### src/rtl/sync_fifo_ext.sv
// Single-clock FIFO with occupancy count, programmable almost-full/almost-empty
// thresholds, sticky overflow/underflow flags and a standard or FWFT read port.
module sync_fifo_ext #(
   parameter int DATA_WIDTH    = 8,
   parameter int DEPTH         = 16,
   parameter int AFULL_THRESH  = DEPTH - 2,
   parameter int AEMPTY_THRESH = 2,
   parameter int FWFT          = 0
) (
   input  logic                         clk,
   input  logic                         rst,
   input  logic                         wr_en,
   input  logic [DATA_WIDTH-1:0]        din,
   input  logic                         rd_en,
   input  logic                         clr_err,
   output logic [DATA_WIDTH-1:0]        dout,
   output logic                         full,
   output logic                         empty,
   output logic                         almost_full,
   output logic                         almost_empty,
   output logic [$clog2(DEPTH):0]       count,
   output logic                         overflow,
   output logic                         underflow
);

   localparam int AW = $clog2(DEPTH);
   localparam int CW = AW + 1;

   logic [DATA_WIDTH-1:0] mem_q [DEPTH];
   logic [AW-1:0]         wr_ptr_q, wr_ptr_d;
   logic [AW-1:0]         rd_ptr_q, rd_ptr_d;
   logic [CW-1:0]         count_q, count_d;
   logic                  ovf_q, ovf_d;
   logic                  udf_q, udf_d;
   logic                  rd_acc, wr_acc;

   // Every flag comes from the registered count, so none depends on wr_en/rd_en.
   assign full         = (count_q == CW'(DEPTH));
   assign empty        = (count_q == '0);
   assign almost_full  = (count_q >= CW'(AFULL_THRESH));
   assign almost_empty = (count_q <= CW'(AEMPTY_THRESH));
   assign count        = count_q;
   assign overflow     = ovf_q;
   assign underflow    = udf_q;

   always_comb begin
      rd_acc   = rd_en && !empty;
      wr_acc   = wr_en && (!full || rd_acc);
      wr_ptr_d = wr_acc ? wr_ptr_q + AW'(1) : wr_ptr_q;
      rd_ptr_d = rd_acc ? rd_ptr_q + AW'(1) : rd_ptr_q;
      count_d  = count_q;
      case ({wr_acc, rd_acc})
         2'b10:   count_d = count_q + CW'(1);
         2'b01:   count_d = count_q - CW'(1);
         default: count_d = count_q;
      endcase
      // A new error in the same cycle as clr_err wins.
      ovf_d = (wr_en && !wr_acc) || (ovf_q && !clr_err);
      udf_d = (rd_en && !rd_acc) || (udf_q && !clr_err);
   end

   always_ff @(posedge clk or negedge rst) begin
      if (!rst) begin
         wr_ptr_q <= '0;
         rd_ptr_q <= '0;
         count_q  <= '0;
         ovf_q    <= 1'b0;
         udf_q    <= 1'b0;
      end else begin
         wr_ptr_q <= wr_ptr_d;
         rd_ptr_q <= rd_ptr_d;
         count_q  <= count_d;
         ovf_q    <= ovf_d;
         udf_q    <= udf_d;
      end
   end

   always_ff @(posedge clk) begin
      if (wr_acc) begin
         mem_q[wr_ptr_q] <= din;
      end
   end

   generate
      if (FWFT != 0) begin : g_fwft
         assign dout = mem_q[rd_ptr_q];
      end else begin : g_std
         logic [DATA_WIDTH-1:0] dout_q;
         always_ff @(posedge clk or negedge rst) begin
            if (!rst) begin
               dout_q <= '0;
            end else if (rd_acc) begin
               dout_q <= mem_q[rd_ptr_q];
            end
         end
         assign dout = dout_q;
      end
   endgenerate

endmodule

### config.mk
export PLATFORM = ihp-sg13g2
export DESIGN_NAME = sync_fifo_ext
export DESIGN_NICKNAME = d
export VERILOG_FILES = /design/src/rtl/sync_fifo_ext.sv
export SDC_FILE = /design/constraint.sdc
export NUM_CORES = 1
export LEC_CHECK = 0
export BUFFER_PORTS_ARGS = -buffer_cell sg13g2_buf_1
export CORE_MARGIN = 35
export CORE_UTILIZATION = 50
export DETAILED_ROUTE_END_ITERATION = 7
export GPL_TIMING_DRIVEN = 0
export PLACE_DENSITY_LB_ADDON = 0.08
export SLEW_MARGIN = 40
export SYNTH_ARGS = -nofsm -noshare
export SYNTH_HDL_FRONTEND = slang
export SYNTH_SLANG_ARGS = --single-unit
### constraint.sdc
create_clock -name clk -period 1.4 [get_ports clk]
set_clock_uncertainty 0.15 [all_clocks]
set_input_delay 0.14 -clock clk [delete_from_list [all_inputs] [get_ports clk]]
set_output_delay 0.14 -clock clk [all_outputs]
set_load 0.005 [all_outputs]
### Yosys cells after proc, flatten, opt, wreduce, memory -nomap -nowiden

Memory sizes are Yosys's and may differ from the RTL's. A register that Yosys moved wholly into a read port is not among the register bits.
Index checks and enable logic that the tools add are counted.

| storage, ports and cells | value |
|---|---|
| register bits after elaboration | 15 |
| memory bits (writable) | 128 |
| bits of input ports | 13 |
| memories | 1 |

| operators by class | value |
|---|---|
| add/sub/neg operators | 4 |
| magnitude comparators | 2 |
| eq/ne operators | 3 |
| mux-type cells | 3 |
| reductions and logical operators | 17 |

Memories:

| name | words | width | rd ports | clocked after Yosys merged registers in | write ports | line | source |
|---|---|---|---|---|---|---|---|
| mem_q | 16 | 8 | 1 | 1 | 1 | 29 | `logic [DATA_WIDTH-1:0] mem_q [DEPTH];` |

Operator list:

| operator | number |
|---|---|
| $pmux 5 s2 | 1 |
| $add 4x1->4 const B | 2 |
| $logic_and 1x1->1 | 6 |
| $logic_not 1->1 | 6 |
| $add 5x1->5 const B | 1 |
| $eq 5x5->1 const B | 1 |
| $ge 5x4->1 const B | 1 |
| $le 5x2->1 const B | 1 |
| $logic_not 5->1 | 1 |
| $sub 5x1->5 const B | 1 |
| $logic_or 1x1->1 | 3 |
| $eq 2x1->1 const B | 1 |
| $eq 2x2->1 const B | 1 |
| $mux 1 | 2 |
| $reduce_bool 2->1 | 1 |

### Longest topological paths before layout

Gate-level depths: netlist of run 1.

| logic depth | value |
|---|---|
| depth after elaboration | 8 |
| mapped depth | 7 |

### Worst setup path before layout of run 1

No wires, ideal clock.

| timing path | value |
|---|---|
| path type | reg2reg |
| start point | reg count_q[0], in the netlist count[0] |
| end point | mem mem_q[11][0] |
| setup time | 0.119 ns |
| data arrival time | 1.086 ns |
| required time | 1.131 ns |
| setup slack | 0.045 ns |
| stages on the path, launching flop included | 8 |
| path buffers | 3 |
| period minus slack after synthesis | 1.355 ns |
| cell sequence | dfrbpq_1 buf_16 nor4_2 and2_1 buf_2 nor3_2 buf_8 mux2_1 |

| between the ends | value |
|---|---|
| longest elaborated chain between the ends | 7 |

Ends and longest elaborated chain:

| item | line | source |
|---|---|---|
| start, declared | 32 | `logic [CW-1:0] count_q, count_d;` |
| start signal, assigned | 72 | `count_q <= count_d;` |
| $logic_not 5->1 | 39 | `assign empty = (count_q == '0);` |
| $logic_not 1->1 | 47 | `rd_acc = rd_en && !empty;` |
| $logic_and 1x1->1 | 47 |  |
| $logic_or 1x1->1 (*) | 48 | `wr_acc = wr_en && (!full \|\| rd_acc);` |
| $logic_and 1x1->1 (*) | 48 |  |
| $mux 1 (*) | 79 | `if (wr_acc) begin` |
| $mux 1 (implied by the code) (*) | 80 | `mem_q[wr_ptr_q] <= din;` |
| end, declared | 29 |  |

Mark *: on every way between the ends. The rest lies on a longest branch, timed or not.

### Final worst setup path of run 1

| timing path | value |
|---|---|
| start point | reg count_q[2], in the netlist count[2] |
| end point | out empty |

| between the ends | value |
|---|---|
| longest elaborated chain between the ends | 1 |

Ends and longest elaborated chain:

| item | line | source |
|---|---|---|
| $logic_not 5->1 | 39 |  |
| end, declared | 18 | `output logic empty,` |

No other way between the ends.

==> metrics, run 1 <==
depth of the CTS H-tree=5; first-pass GRT wire length=36,710 um; Setup crit end=empty; Seq/Total Area, Yosys=56.52%; combinational fraction of design power=28.1%; wl on Metal2=12,610 um; drt drc=0; R2R depth=7; layout cell share with drive strength beyond 1=16.91%; Relative slew margins=89.87%; CP Launch Type=flop; critical path type=reg -> out; Achievable Freq=741.4 MHz; clock root cell=buf_8; core area=0.02560 mm^2; worst-path cell chain=buf_8 -> or4_1 -> nor2_2 -> buf_2; synth top area cells=dfrbpq_1 57%, mux2_1 22%, mux4_1 9.0%; Yosys cell types=35; reg2reg start=count[2]; Setup violations, final=0; Tcrit/Tclk final=96.34%; cts bufs inserted=49; Tap Cells=0; die height=231.8 um; GRT Resource Usage Total=6.010%; Detail Route Metal3 WL=10,880 um; Synth Instances=498; top cell type's share of synthesized area=56.52%; final wirelength=23,940 um; CP Launch Point=count[2]; port bufs=21; Metal4 wire length=447 um; Ports=32; crit-path max FO=8; Reg area=0.007408 mm^2; vias in the first global route=4,972; largest net degree at the start of global routing=17; DR iter-0 viols=173; initial core utilization=51.12%; DR WL/cell=31.62 um; Row Count=42; RSZ-0062 raised after global routing=yes; Synth Cell Area=0.01309 mm^2; Seq cells post-synth=151; Final min period=1349 ps; worst vdd ir=0.01401 V; worst-skew pair later-pin latency=370 ps; antenna violations before repair=0; Hold WS=29.64 ps; vias per cell=5.892; Worst R2R Setup Slack=60 ps; Ys Warns=1; Switching Share=21.19%; Crit. path cell count=4; largest delay contributor family on the critical path=simple AND/OR/NAND/NOR gates; Design Area, Final=0.01672 mm^2; Avg Cell Area, Syn=26.28 um^2; count leader, synth=mux2_1; synth-to-layout area growth=27.72%; Worst-path clk slew=20 ps; Power, Total=19,950 uW; Reg2Reg Capture Point=count[0]; DP Wirelength=16,890 um; sw power=4229 uW; TritonRoute pass-1 iters=4; Die W=231.8 um; Die ar.=0.05373 mm^2; Commonest cells post-synth=159 x mux2_1, 151 x dfrbpq_1, 31 x mux4_1, 23 x buf_1; CTS max path bufs=3; Crit path required time=1110 ps; Leak=0.7042 uW; worst-margin pin slew=254.1 ps; Synth area leader=dfrbpq_1; Area after DPL=0.01437 mm^2; Bufs and invs on worst path=2; routed via count=4,460; Max-Cap Viols=0; Final nets=763; max-fanout violation count=1; Top FF cell, synth=dfrbpq_1; CTS tree=built; worst min-delay path category=in -> async; Int Power=15,730 uW; post-route ant nets=0; number of fill cells=1,142; Final GP Congestion=0.5087; CP Capture Type=output pin; area occupied by multi-input gates=0.005080 mm^2; clock share of power=24.5%; failing checks=max-fanout violations; total gr overflow=0; CTS Sinks=151; antenna diode count=0; outcome=finished, violations left; pins over their slew limit=0; PwrDens=1194 mW/mm^2; number of failing hold endpoints at the final stage=0; slowest stage delay, CP=260 ps; Arr. time, crit path=1060 ps; Flop pwr share=47.4%; Worst path slowest cell=or4_1
stage by stage:
step	worst slack (ps)	TNS, ps	cells	utilization [%]
after floorplan	44.85	0	625	-
after global placement	-288.4	-10780	646	55.31
after detailed placement	-830.6	-41520	675	56.14
after CTS	1.015	0	751	64.55
after global routing	-20.54	-131.8	757	65.29
final	51.20	0	757	65.29
what timing repair did:
item | in CTS | in global routing
pin swaps | 6 | 6
setup buffers | 11 | 8
gates resized for setup | 67 | 26
hold buffers | 13 | 0
setup endpoints to repair | 153 | 114
hold endpoints to repair | 56 | 0
registers in the layout (all words and copies together) (netlist names):
register,count
mem_q,128
dout,8
count,5
rd_ptr_q,4
wr_ptr_q,4
overflow,1
underflow,1
layer usage:
metal	up-vias	track usage, %	share of wire [%]
Metal5	-	0	0
Metal4	0	0.1027	1.9
Metal3	44	10.01	45
Metal2	2084	14.36	53
Metal1	2332	-	-
cell usage in the layout (no fill, tap or decap), drive strengths merged, types with 7 or more instances in the layout:
cell and n:
tiehi 128, buf 163, dlygate4sd3 13, dfrbpq 151
nor3 7, mux4 31, nor2 14, xnor2 9
inv 18, nand2 15, mux2 159, nand3 7
nor2b 8
logic make-up (layout without fill, tap and decap cells):
group	count (synthesis)	count (layout)	share of synthesized area, %
muxes	190	190	31.06
xor gates and xnor gates	10	10	1.109
DFF	151	151	56.52
and+or+nand+nor	68	68	4.741
other	1	128	0.05545
AOI/OAI and AO/OA	16	16	1.427
buffers and inverters	62	194	5.087
worst min path at each step:
stage / slack, ps / to / cells after the start / startpoint
2_1_floorplan: 90 / count[0] / 0 / rst
3_3_place_gp: 150 / wr_ptr_q[0] / 1 / wr_ptr_q[0]
3_5_place_dp: 160 / wr_ptr_q[0] / 1 / wr_ptr_q[0]
4_1_cts: 3 / rd_ptr_q[2] / 2 / rst
5_1_grt: 20 / rd_ptr_q[2] / 2 / rst
6_report: 30 / rd_ptr_q[2] / 2 / rst
layout make-up:
| type | instances | area share (%) |
|---|---|---|
| plain buffers | 46 | 4.146 |
| clock buffers | 49 | 8.997 |
| clock inverters | 9 | 0.2930 |
| inverters | 9 | 0.3690 |
| multi-input cells | 284 | 30.39 |
| flip-flops and latches | 151 | 44.31 |
| tie cells | 128 | 5.557 |
| repair buffers | 81 | 5.937 |
power groups by stage:
stage                     combinational, uW  clock, uW  sequential (uW)
final                                  5610       4880             9460
after global routing                   5990       5160             9630
after CTS                              5460       4940             9480
after detailed placement               5050          0             9460
after global placement                 4860          0             9390
after floorplan                        3980          0             9200
Note: power is estimated with default switching activity, not from simulation.
==> run 2: changes to the inputs <==
CORE_MARGIN = 20   (was 35)
MAX_ROUTING_LAYER = Metal4   (was not set)
RECOVER_POWER = 25   (was not set)
==> run 2 against run 1 <==
The run ends with max-fanout violations, negative setup slack unresolved. Critical path depth is 2 higher. Utilization increased by 0.17 points. Clock power grew 0.8%. Die area down 24%. Final area rose by 0.26%. Total power up 0.34%. Count of clock-buffer cells in the layout did not move.
==> metrics, run 2 (synthesis results as in run 1) <==
Leak=0.6986 uW (was 0.7042 uW); Crit. path cell count=6 (was 4); CP Launch Type=flop (unchanged); Tcrit/Tclk final=101.0% (was 96.34%); synth-to-layout area growth=28.06% (was 27.72%); die height=201.8 um (was 231.8 um); critical path type=reg -> reg (was reg -> out); wl on Metal2=12,300 um (was 12,610 um); worst-skew pair later-pin latency=370 ps (about the same); depth of the CTS H-tree=5 (unchanged); worst vdd ir=0.01187 V (was 0.01401 V); final wirelength=24,220 um (was 23,940 um); total gr overflow=0 (unchanged); worst min-delay path category=in -> reg (was in -> async); worst-path cell chain=buf_1 -> buf_1 -> buf_4 -> mux2_1 -> nor3_1 -> nor3_1 (was buf_8 -> or4_1 -> nor2_2 -> buf_2); commonest non-fill, non-tap cell in the layout=mux2_1 (unchanged); Worst Slack Setup Final=-13.64 ps (was 51.20 ps); largest net degree at the start of global routing=17 (unchanged); Crit path required time=1490 ps (was 1110 ps); Hold Crit Start=wr_en; largest delay contributor family on the critical path=buffers and inverters (was simple AND/OR/NAND/NOR gates); crit-path max FO=8 (unchanged); Ports=32 (unchanged); Die W=201.8 um (was 231.8 um); routed via count=4,561 (was 4,460); Setup violations, final=2 (was 0); Worst-path clk slew=30 ps (was 20 ps); hold path cells=5; clock root cell=buf_8 (unchanged); Reg area=0.007406 mm^2 (was 0.007408 mm^2); pre-CTS setup slack=-821.8 ps (was -830.6 ps); CP Capture Type=flop (was output pin); cts bufs inserted=49 (unchanged); Row Count=42 (unchanged); Final min period=1414 ps (was 1349 ps); CTS tree=built (unchanged); Relative slew margins=85.43% (was 89.87%); Largest register FFs=128 (unchanged); CTS max path bufs=3 (unchanged); CP Launch Point=rd_ptr_q[3] (was count[2]); CTS Sinks=151 (unchanged); Detail Route Metal3 WL=11,150 um (was 10,880 um); DP Wirelength=16,470 um (was 16,890 um); Top reg by flops=mem_q (unchanged); Tap Cells=0 (unchanged); number of fill cells=1,142 (unchanged); Die ar.=0.04072 mm^2 (was 0.05373 mm^2); Achievable Freq=707.4 MHz (was 741.4 MHz); highest-count cells in the layout ignoring fill and taps=157 x mux2_1, 146 x dfrbpq_1, 128 x tiehi (was 158 x mux2_1, 145 x dfrbpq_1, 128 x tiehi); PwrDens=1195 mW/mm^2 (was 1194 mW/mm^2); core area=0.02560 mm^2 (unchanged); TritonRoute pass-1 iters=4 (unchanged); initial core utilization=51.12% (unchanged); post-route ant nets=0 (unchanged); first-pass GRT wire length=36,480 um (was 36,710 um); vias in the first global route=4,964 (was 4,972); port bufs=21 (unchanged); reg2reg start=rd_ptr_q[3] (was count[2]); Hold WS=74.74 ps (was 29.64 ps); pins over their slew limit=0 (unchanged); slowest stage delay, CP=200 ps (was 260 ps); Final GP Congestion=0.6355 (was 0.5087); GRT Resource Usage Total=11.04% (was 6.010%); area occupied by multi-input gates=0.005053 mm^2 (was 0.005080 mm^2); Metal4 wire length=771 um (was 447 um); Max-Cap Viols=0 (unchanged); max-fanout violation count=1 (unchanged); number of failing hold endpoints at the final stage=0 (unchanged); drt drc=0 (unchanged); Arr. time, crit path=1510 ps (was 1060 ps); vias per cell=5.962 (was 5.892); failing checks=max-fanout violations, negative setup slack (was max-fanout violations); antenna diode count=0 (unchanged); final design utilization=65.46% (was 65.29%); Bufs and invs on worst path=3 (was 2); DR WL/cell=31.66 um (was 31.62 um); Final nets=771 (was 763); antenna violations before repair=0 (unchanged); RSZ-0062 raised after global routing=yes (unchanged); Worst path slowest cell=buf_1 (was or4_1); layout cell share with drive strength beyond 1=15.82% (was 16.91%); DR iter-0 viols=204 (was 173); worst-margin pin slew=365.4 ps (was 254.1 ps); outcome=finished, violations left (unchanged); R2R depth=6 (was 7)
==> run 2: metrics by stage <==
step	cell area (um^2)	setup TNS, ps	power (uW)	cells
final	16760	-19.47	20020	765
after global routing	16760	-460.4	20820	765
after CTS	16570	-7.791	19900	755
after detailed placement	14370	-40910	14490	674
after global placement	14160	-11000	14230	646
after floorplan	14010	0	13180	625
==> run 2: per-layer routing <==
metal	vias up	part of all wire [%]	global-route usage, %
Metal5	-	0	-
Metal4	0	3.2	0.1722
Metal3	103	46	13.44
Metal2	2109	51	18.81
Metal1	2349	-	-
==> run 2: path summary, 6_finish.rpt <==
kind / slack (ps) / to
worst max-delay path: -10 / dout[6]
worst min-delay path: 70 / count[1]
worst max register to register: -10 / dout[6]
worst min register to register: 160 / mem_q[1][3]
max in group asynchronous: 330 / count[2]
min in group asynchronous: 170 / rd_ptr_q[1]
==> run 2: what timing repair did <==
| item | 4_1_cts | 5_1_grt |
|---|---|---|
| setup endpoints to repair | 153 | 116 |
| pin swaps | 5 | 5 |
| gates resized for setup | 69 | 20 |
| setup buffers | 14 | 13 |
| hold endpoints to repair | 54 | 0 |
| hold buffers | 13 | 0 |
==> run 2: layout make-up <==
class | instances | area share [%]
clock buffers | 49 | 8.974
clock inverters | 9 | 0.2923
flip-flops and latches | 151 | 44.19
repair buffers | 89 | 6.333
plain buffers | 46 | 4.157
multi-input cells | 284 | 30.15
inverters | 9 | 0.3680
tie cells | 128 | 5.542
==> run 2: worst register-to-register path, stage delays in order, from the launching register on <==
cell	delay [ps]
dfrbpq_1	160
buf_1	190
buf_1	200
buf_4	180
mux2_1	190
nor3_1	140
nor3_1	80
==> run 2: power breakdown <==
| part | total, uW | internal, uW | switching, uW |
|---|---|---|---|
| clock network | 4920 | 3400 | 1520 |
| registers | 9460 | 8710 | 752 |
| logic | 5640 | 3640 | 2000 |
| total | 20000 | 15800 | 4270 |
==> run 3: changes to the inputs <==
CTS_BUF_LIST = sg13g2_buf_16   (was not set)
==> run 3 against run 2 <==
The flow finishes with violations (max-fanout violations). Wire length is 1.5% lower. Non-clock buffer count is 18 lower. Utilization is 2.3 points higher. Sequential power hardly changed. Setup slack better by 55 ps. Total power is 9.5% higher. Critical path depth is 3 higher. Global-route usage hardly changed. Die area stayed put. Critical path type unchanged. Critical endpoint is now dout[5].
==> metrics, run 3 (synthesis results as in run 1) <==
layout cell share with drive strength beyond 1=16.47% (was 15.82%); Max-Cap Viols=0 (unchanged); cts bufs inserted=49 (unchanged); first-pass GRT wire length=36,300 um (was 36,480 um); DR iter-0 viols=230 (was 204); antenna diode count=0 (unchanged); commonest non-fill, non-tap cell in the layout=mux2_1 (unchanged); antenna violations before repair=0 (unchanged); PwrDens=1264 mW/mm^2 (was 1195 mW/mm^2); DP Wirelength=16,470 um (unchanged); CP Capture Type=flop (unchanged); worst min-delay path category=in -> reg (unchanged); number of fill cells=1,089 (was 1,142); Die ar.=0.04072 mm^2 (unchanged); post-route ant nets=0 (unchanged); GRT Resource Usage Total=11.01% (was 11.04%); setup_tns=0 ps (was -19.47 ps); Design Area, Final=0.01735 mm^2 (was 0.01676 mm^2); Crit path required time=1420 ps (was 1490 ps); Power, Total=21,930 uW (was 20,020 uW); area occupied by multi-input gates=0.005071 mm^2 (was 0.005053 mm^2); routed via count=4,454 (was 4,561); Setup violations, final=0 (was 2); combinational fraction of design power=25.5% (was 28.2%); Achievable Freq=736.3 MHz (was 707.4 MHz); Row Count=42 (unchanged); depth of the CTS H-tree=5 (unchanged); largest net degree at the start of global routing=17 (unchanged); max-fanout violation count=1 (unchanged); initial core utilization=51.12% (unchanged); Area after DPL=0.01437 mm^2 (unchanged); placed cells=674 (unchanged); Arr. time, crit path=1380 ps (was 1510 ps); Switching Share=20.58% (was 21.32%); Final min period=1358 ps (was 1414 ps); core area=0.02560 mm^2 (unchanged); port bufs=21 (unchanged); Final GP Congestion=0.6355 (unchanged); Ports=32 (unchanged); synth-to-layout area growth=32.53% (was 28.06%); pins over their slew limit=0 (unchanged); CP Launch Type=flop (unchanged); number of failing hold endpoints at the final stage=0 (unchanged); highest-count cells in the layout ignoring fill and taps=157 x mux2_1, 146 x dfrbpq_1, 128 x tiehi (unchanged); CTS tree=built (unchanged); CTS max path bufs=3 (unchanged); CTS Sinks=151 (unchanged); Tcrit/Tclk final=97.01% (was 101.0%); final wirelength=23,850 um (was 24,220 um); Flop pwr share=43.1% (was 47.2%); vias per cell=5.963 (was 5.962); worst-skew pair later-pin latency=290 ps (was 370 ps); TritonRoute pass-1 iters=4 (unchanged); worst-margin pin slew=374.6 ps (was 365.4 ps); post-route insts no fill=747 (was 765); Die W=201.8 um (unchanged); RSZ-0062 raised after global routing=yes (unchanged); critical path type=reg -> reg (unchanged); Largest register FFs=128 (unchanged); Tap Cells=0 (unchanged); Worst-path clk slew=20 ps (was 30 ps); total gr overflow=0 (unchanged); worst vdd ir=0.01211 V (was 0.01187 V); sw power=4515 uW (was 4268 uW); clock root cell=buf_16 (was buf_8); outcome=finished, violations left (unchanged); clock share of power=31.4% (was 24.6%); drt drc=0 (unchanged); vias in the first global route=4,940 (was 4,964); Top reg by flops=mem_q (unchanged); failing checks=max-fanout violations (was max-fanout violations, negative setup slack); crit-path max FO=8 (unchanged); Int Power=17,420 uW (was 15,750 uW); Leak=0.6825 uW (was 0.6986 uW); DR WL/cell=31.93 um (was 31.66 um); die height=201.8 um (unchanged); Relative slew margins=85.06% (was 85.43%); Final nets=753 (was 771); Reg area=0.007406 mm^2 (unchanged)
[run 3: cell count changes in the layout (fill, tap and decap cells not counted), moves of 6 or more]
cell     before  now
nor2b_2       1    7
buf_1        74   61
nor2b_1       7    1
buf_8        57   25
buf_16       21   54
[run 3: routing by layer]
metal | wire length [um] | up-vias | track usage (%) | share of wire, %
Metal1 | - | 2307 | - | -
Metal2 | 12050 | 2074 | 18.78 | 51
Metal3 | 11210 | 73 | 13.38 | 47
Metal4 | 590 | 0 | 0.1937 | 2.5
Metal5 | 0 | - | - | 0
[run 3: layout make-up]
type | count | area share (%)
clock inverter | 9 | 0.2824
tie | 128 | 5.355
timing repair buffer | 71 | 5.271
buffer | 46 | 3.995
multi-input combinational | 284 | 29.23
inverter | 9 | 0.3556
clock buffer | 49 | 12.81
sequential | 151 | 42.69
[run 3: worst max-delay path, stage by stage, from the launching register on]
cell and delay [ps]:
dfrbpq_2 180, buf_8 80, buf_16 80, buf_8 80
buf_16 80, inv_8 40, buf_16 80, mux2_2 200
mux2_1 140, mux2_1 110
[run 3: repair_timing]
action,CTS,global route
hold buffers,11,0
setup endpoints to repair,151,138
setup buffers,4,7
pin swaps,3,1
endpoints found under the hold margin,52,0
resized for setup,73,18
[run 3: final timing paths]
check | from | end | slack (ps) | cells past startpoint
max | rd_ptr_q[0] | dout[5] | 40 | 9
min reg2reg | mem_q[1][3] | mem_q[1][3] | 160 | 1
min in group asynchronous | rst | rd_ptr_q[1] | 240 | 2
max in group asynchronous | rst | count[1] | 270 | 4
max reg2reg | rd_ptr_q[0] | dout[5] | 40 | 9
min | rd_en | count[0] | 40 | 4
[run 3: power groups by stage]
stage          combinational (uW)  clock (uW)  sequential, uW
2_1_floorplan                3980           0            9200
3_3_place_gp                 4840           0            9390
3_5_place_dp                 5020           0            9460
4_1_cts                      5510        6940            9480
5_1_grt                      5970        7140            9630
6_report                     5580        6880            9460
[run 3: metrics by stage]
stage / util, % / setup slack [ps] / hold WS, ps
2_1_floorplan: - / 44.85 / 87.01
3_3_place_gp: 55.31 / -265.4 / 155.4
3_5_place_dp: 56.11 / -821.8 / 159.3
4_1_cts: 67.35 / 1.210 / 15.49
5_1_grt: 67.75 / -4.554 / 13.40
6_report: 67.75 / 41.85 / 39.70
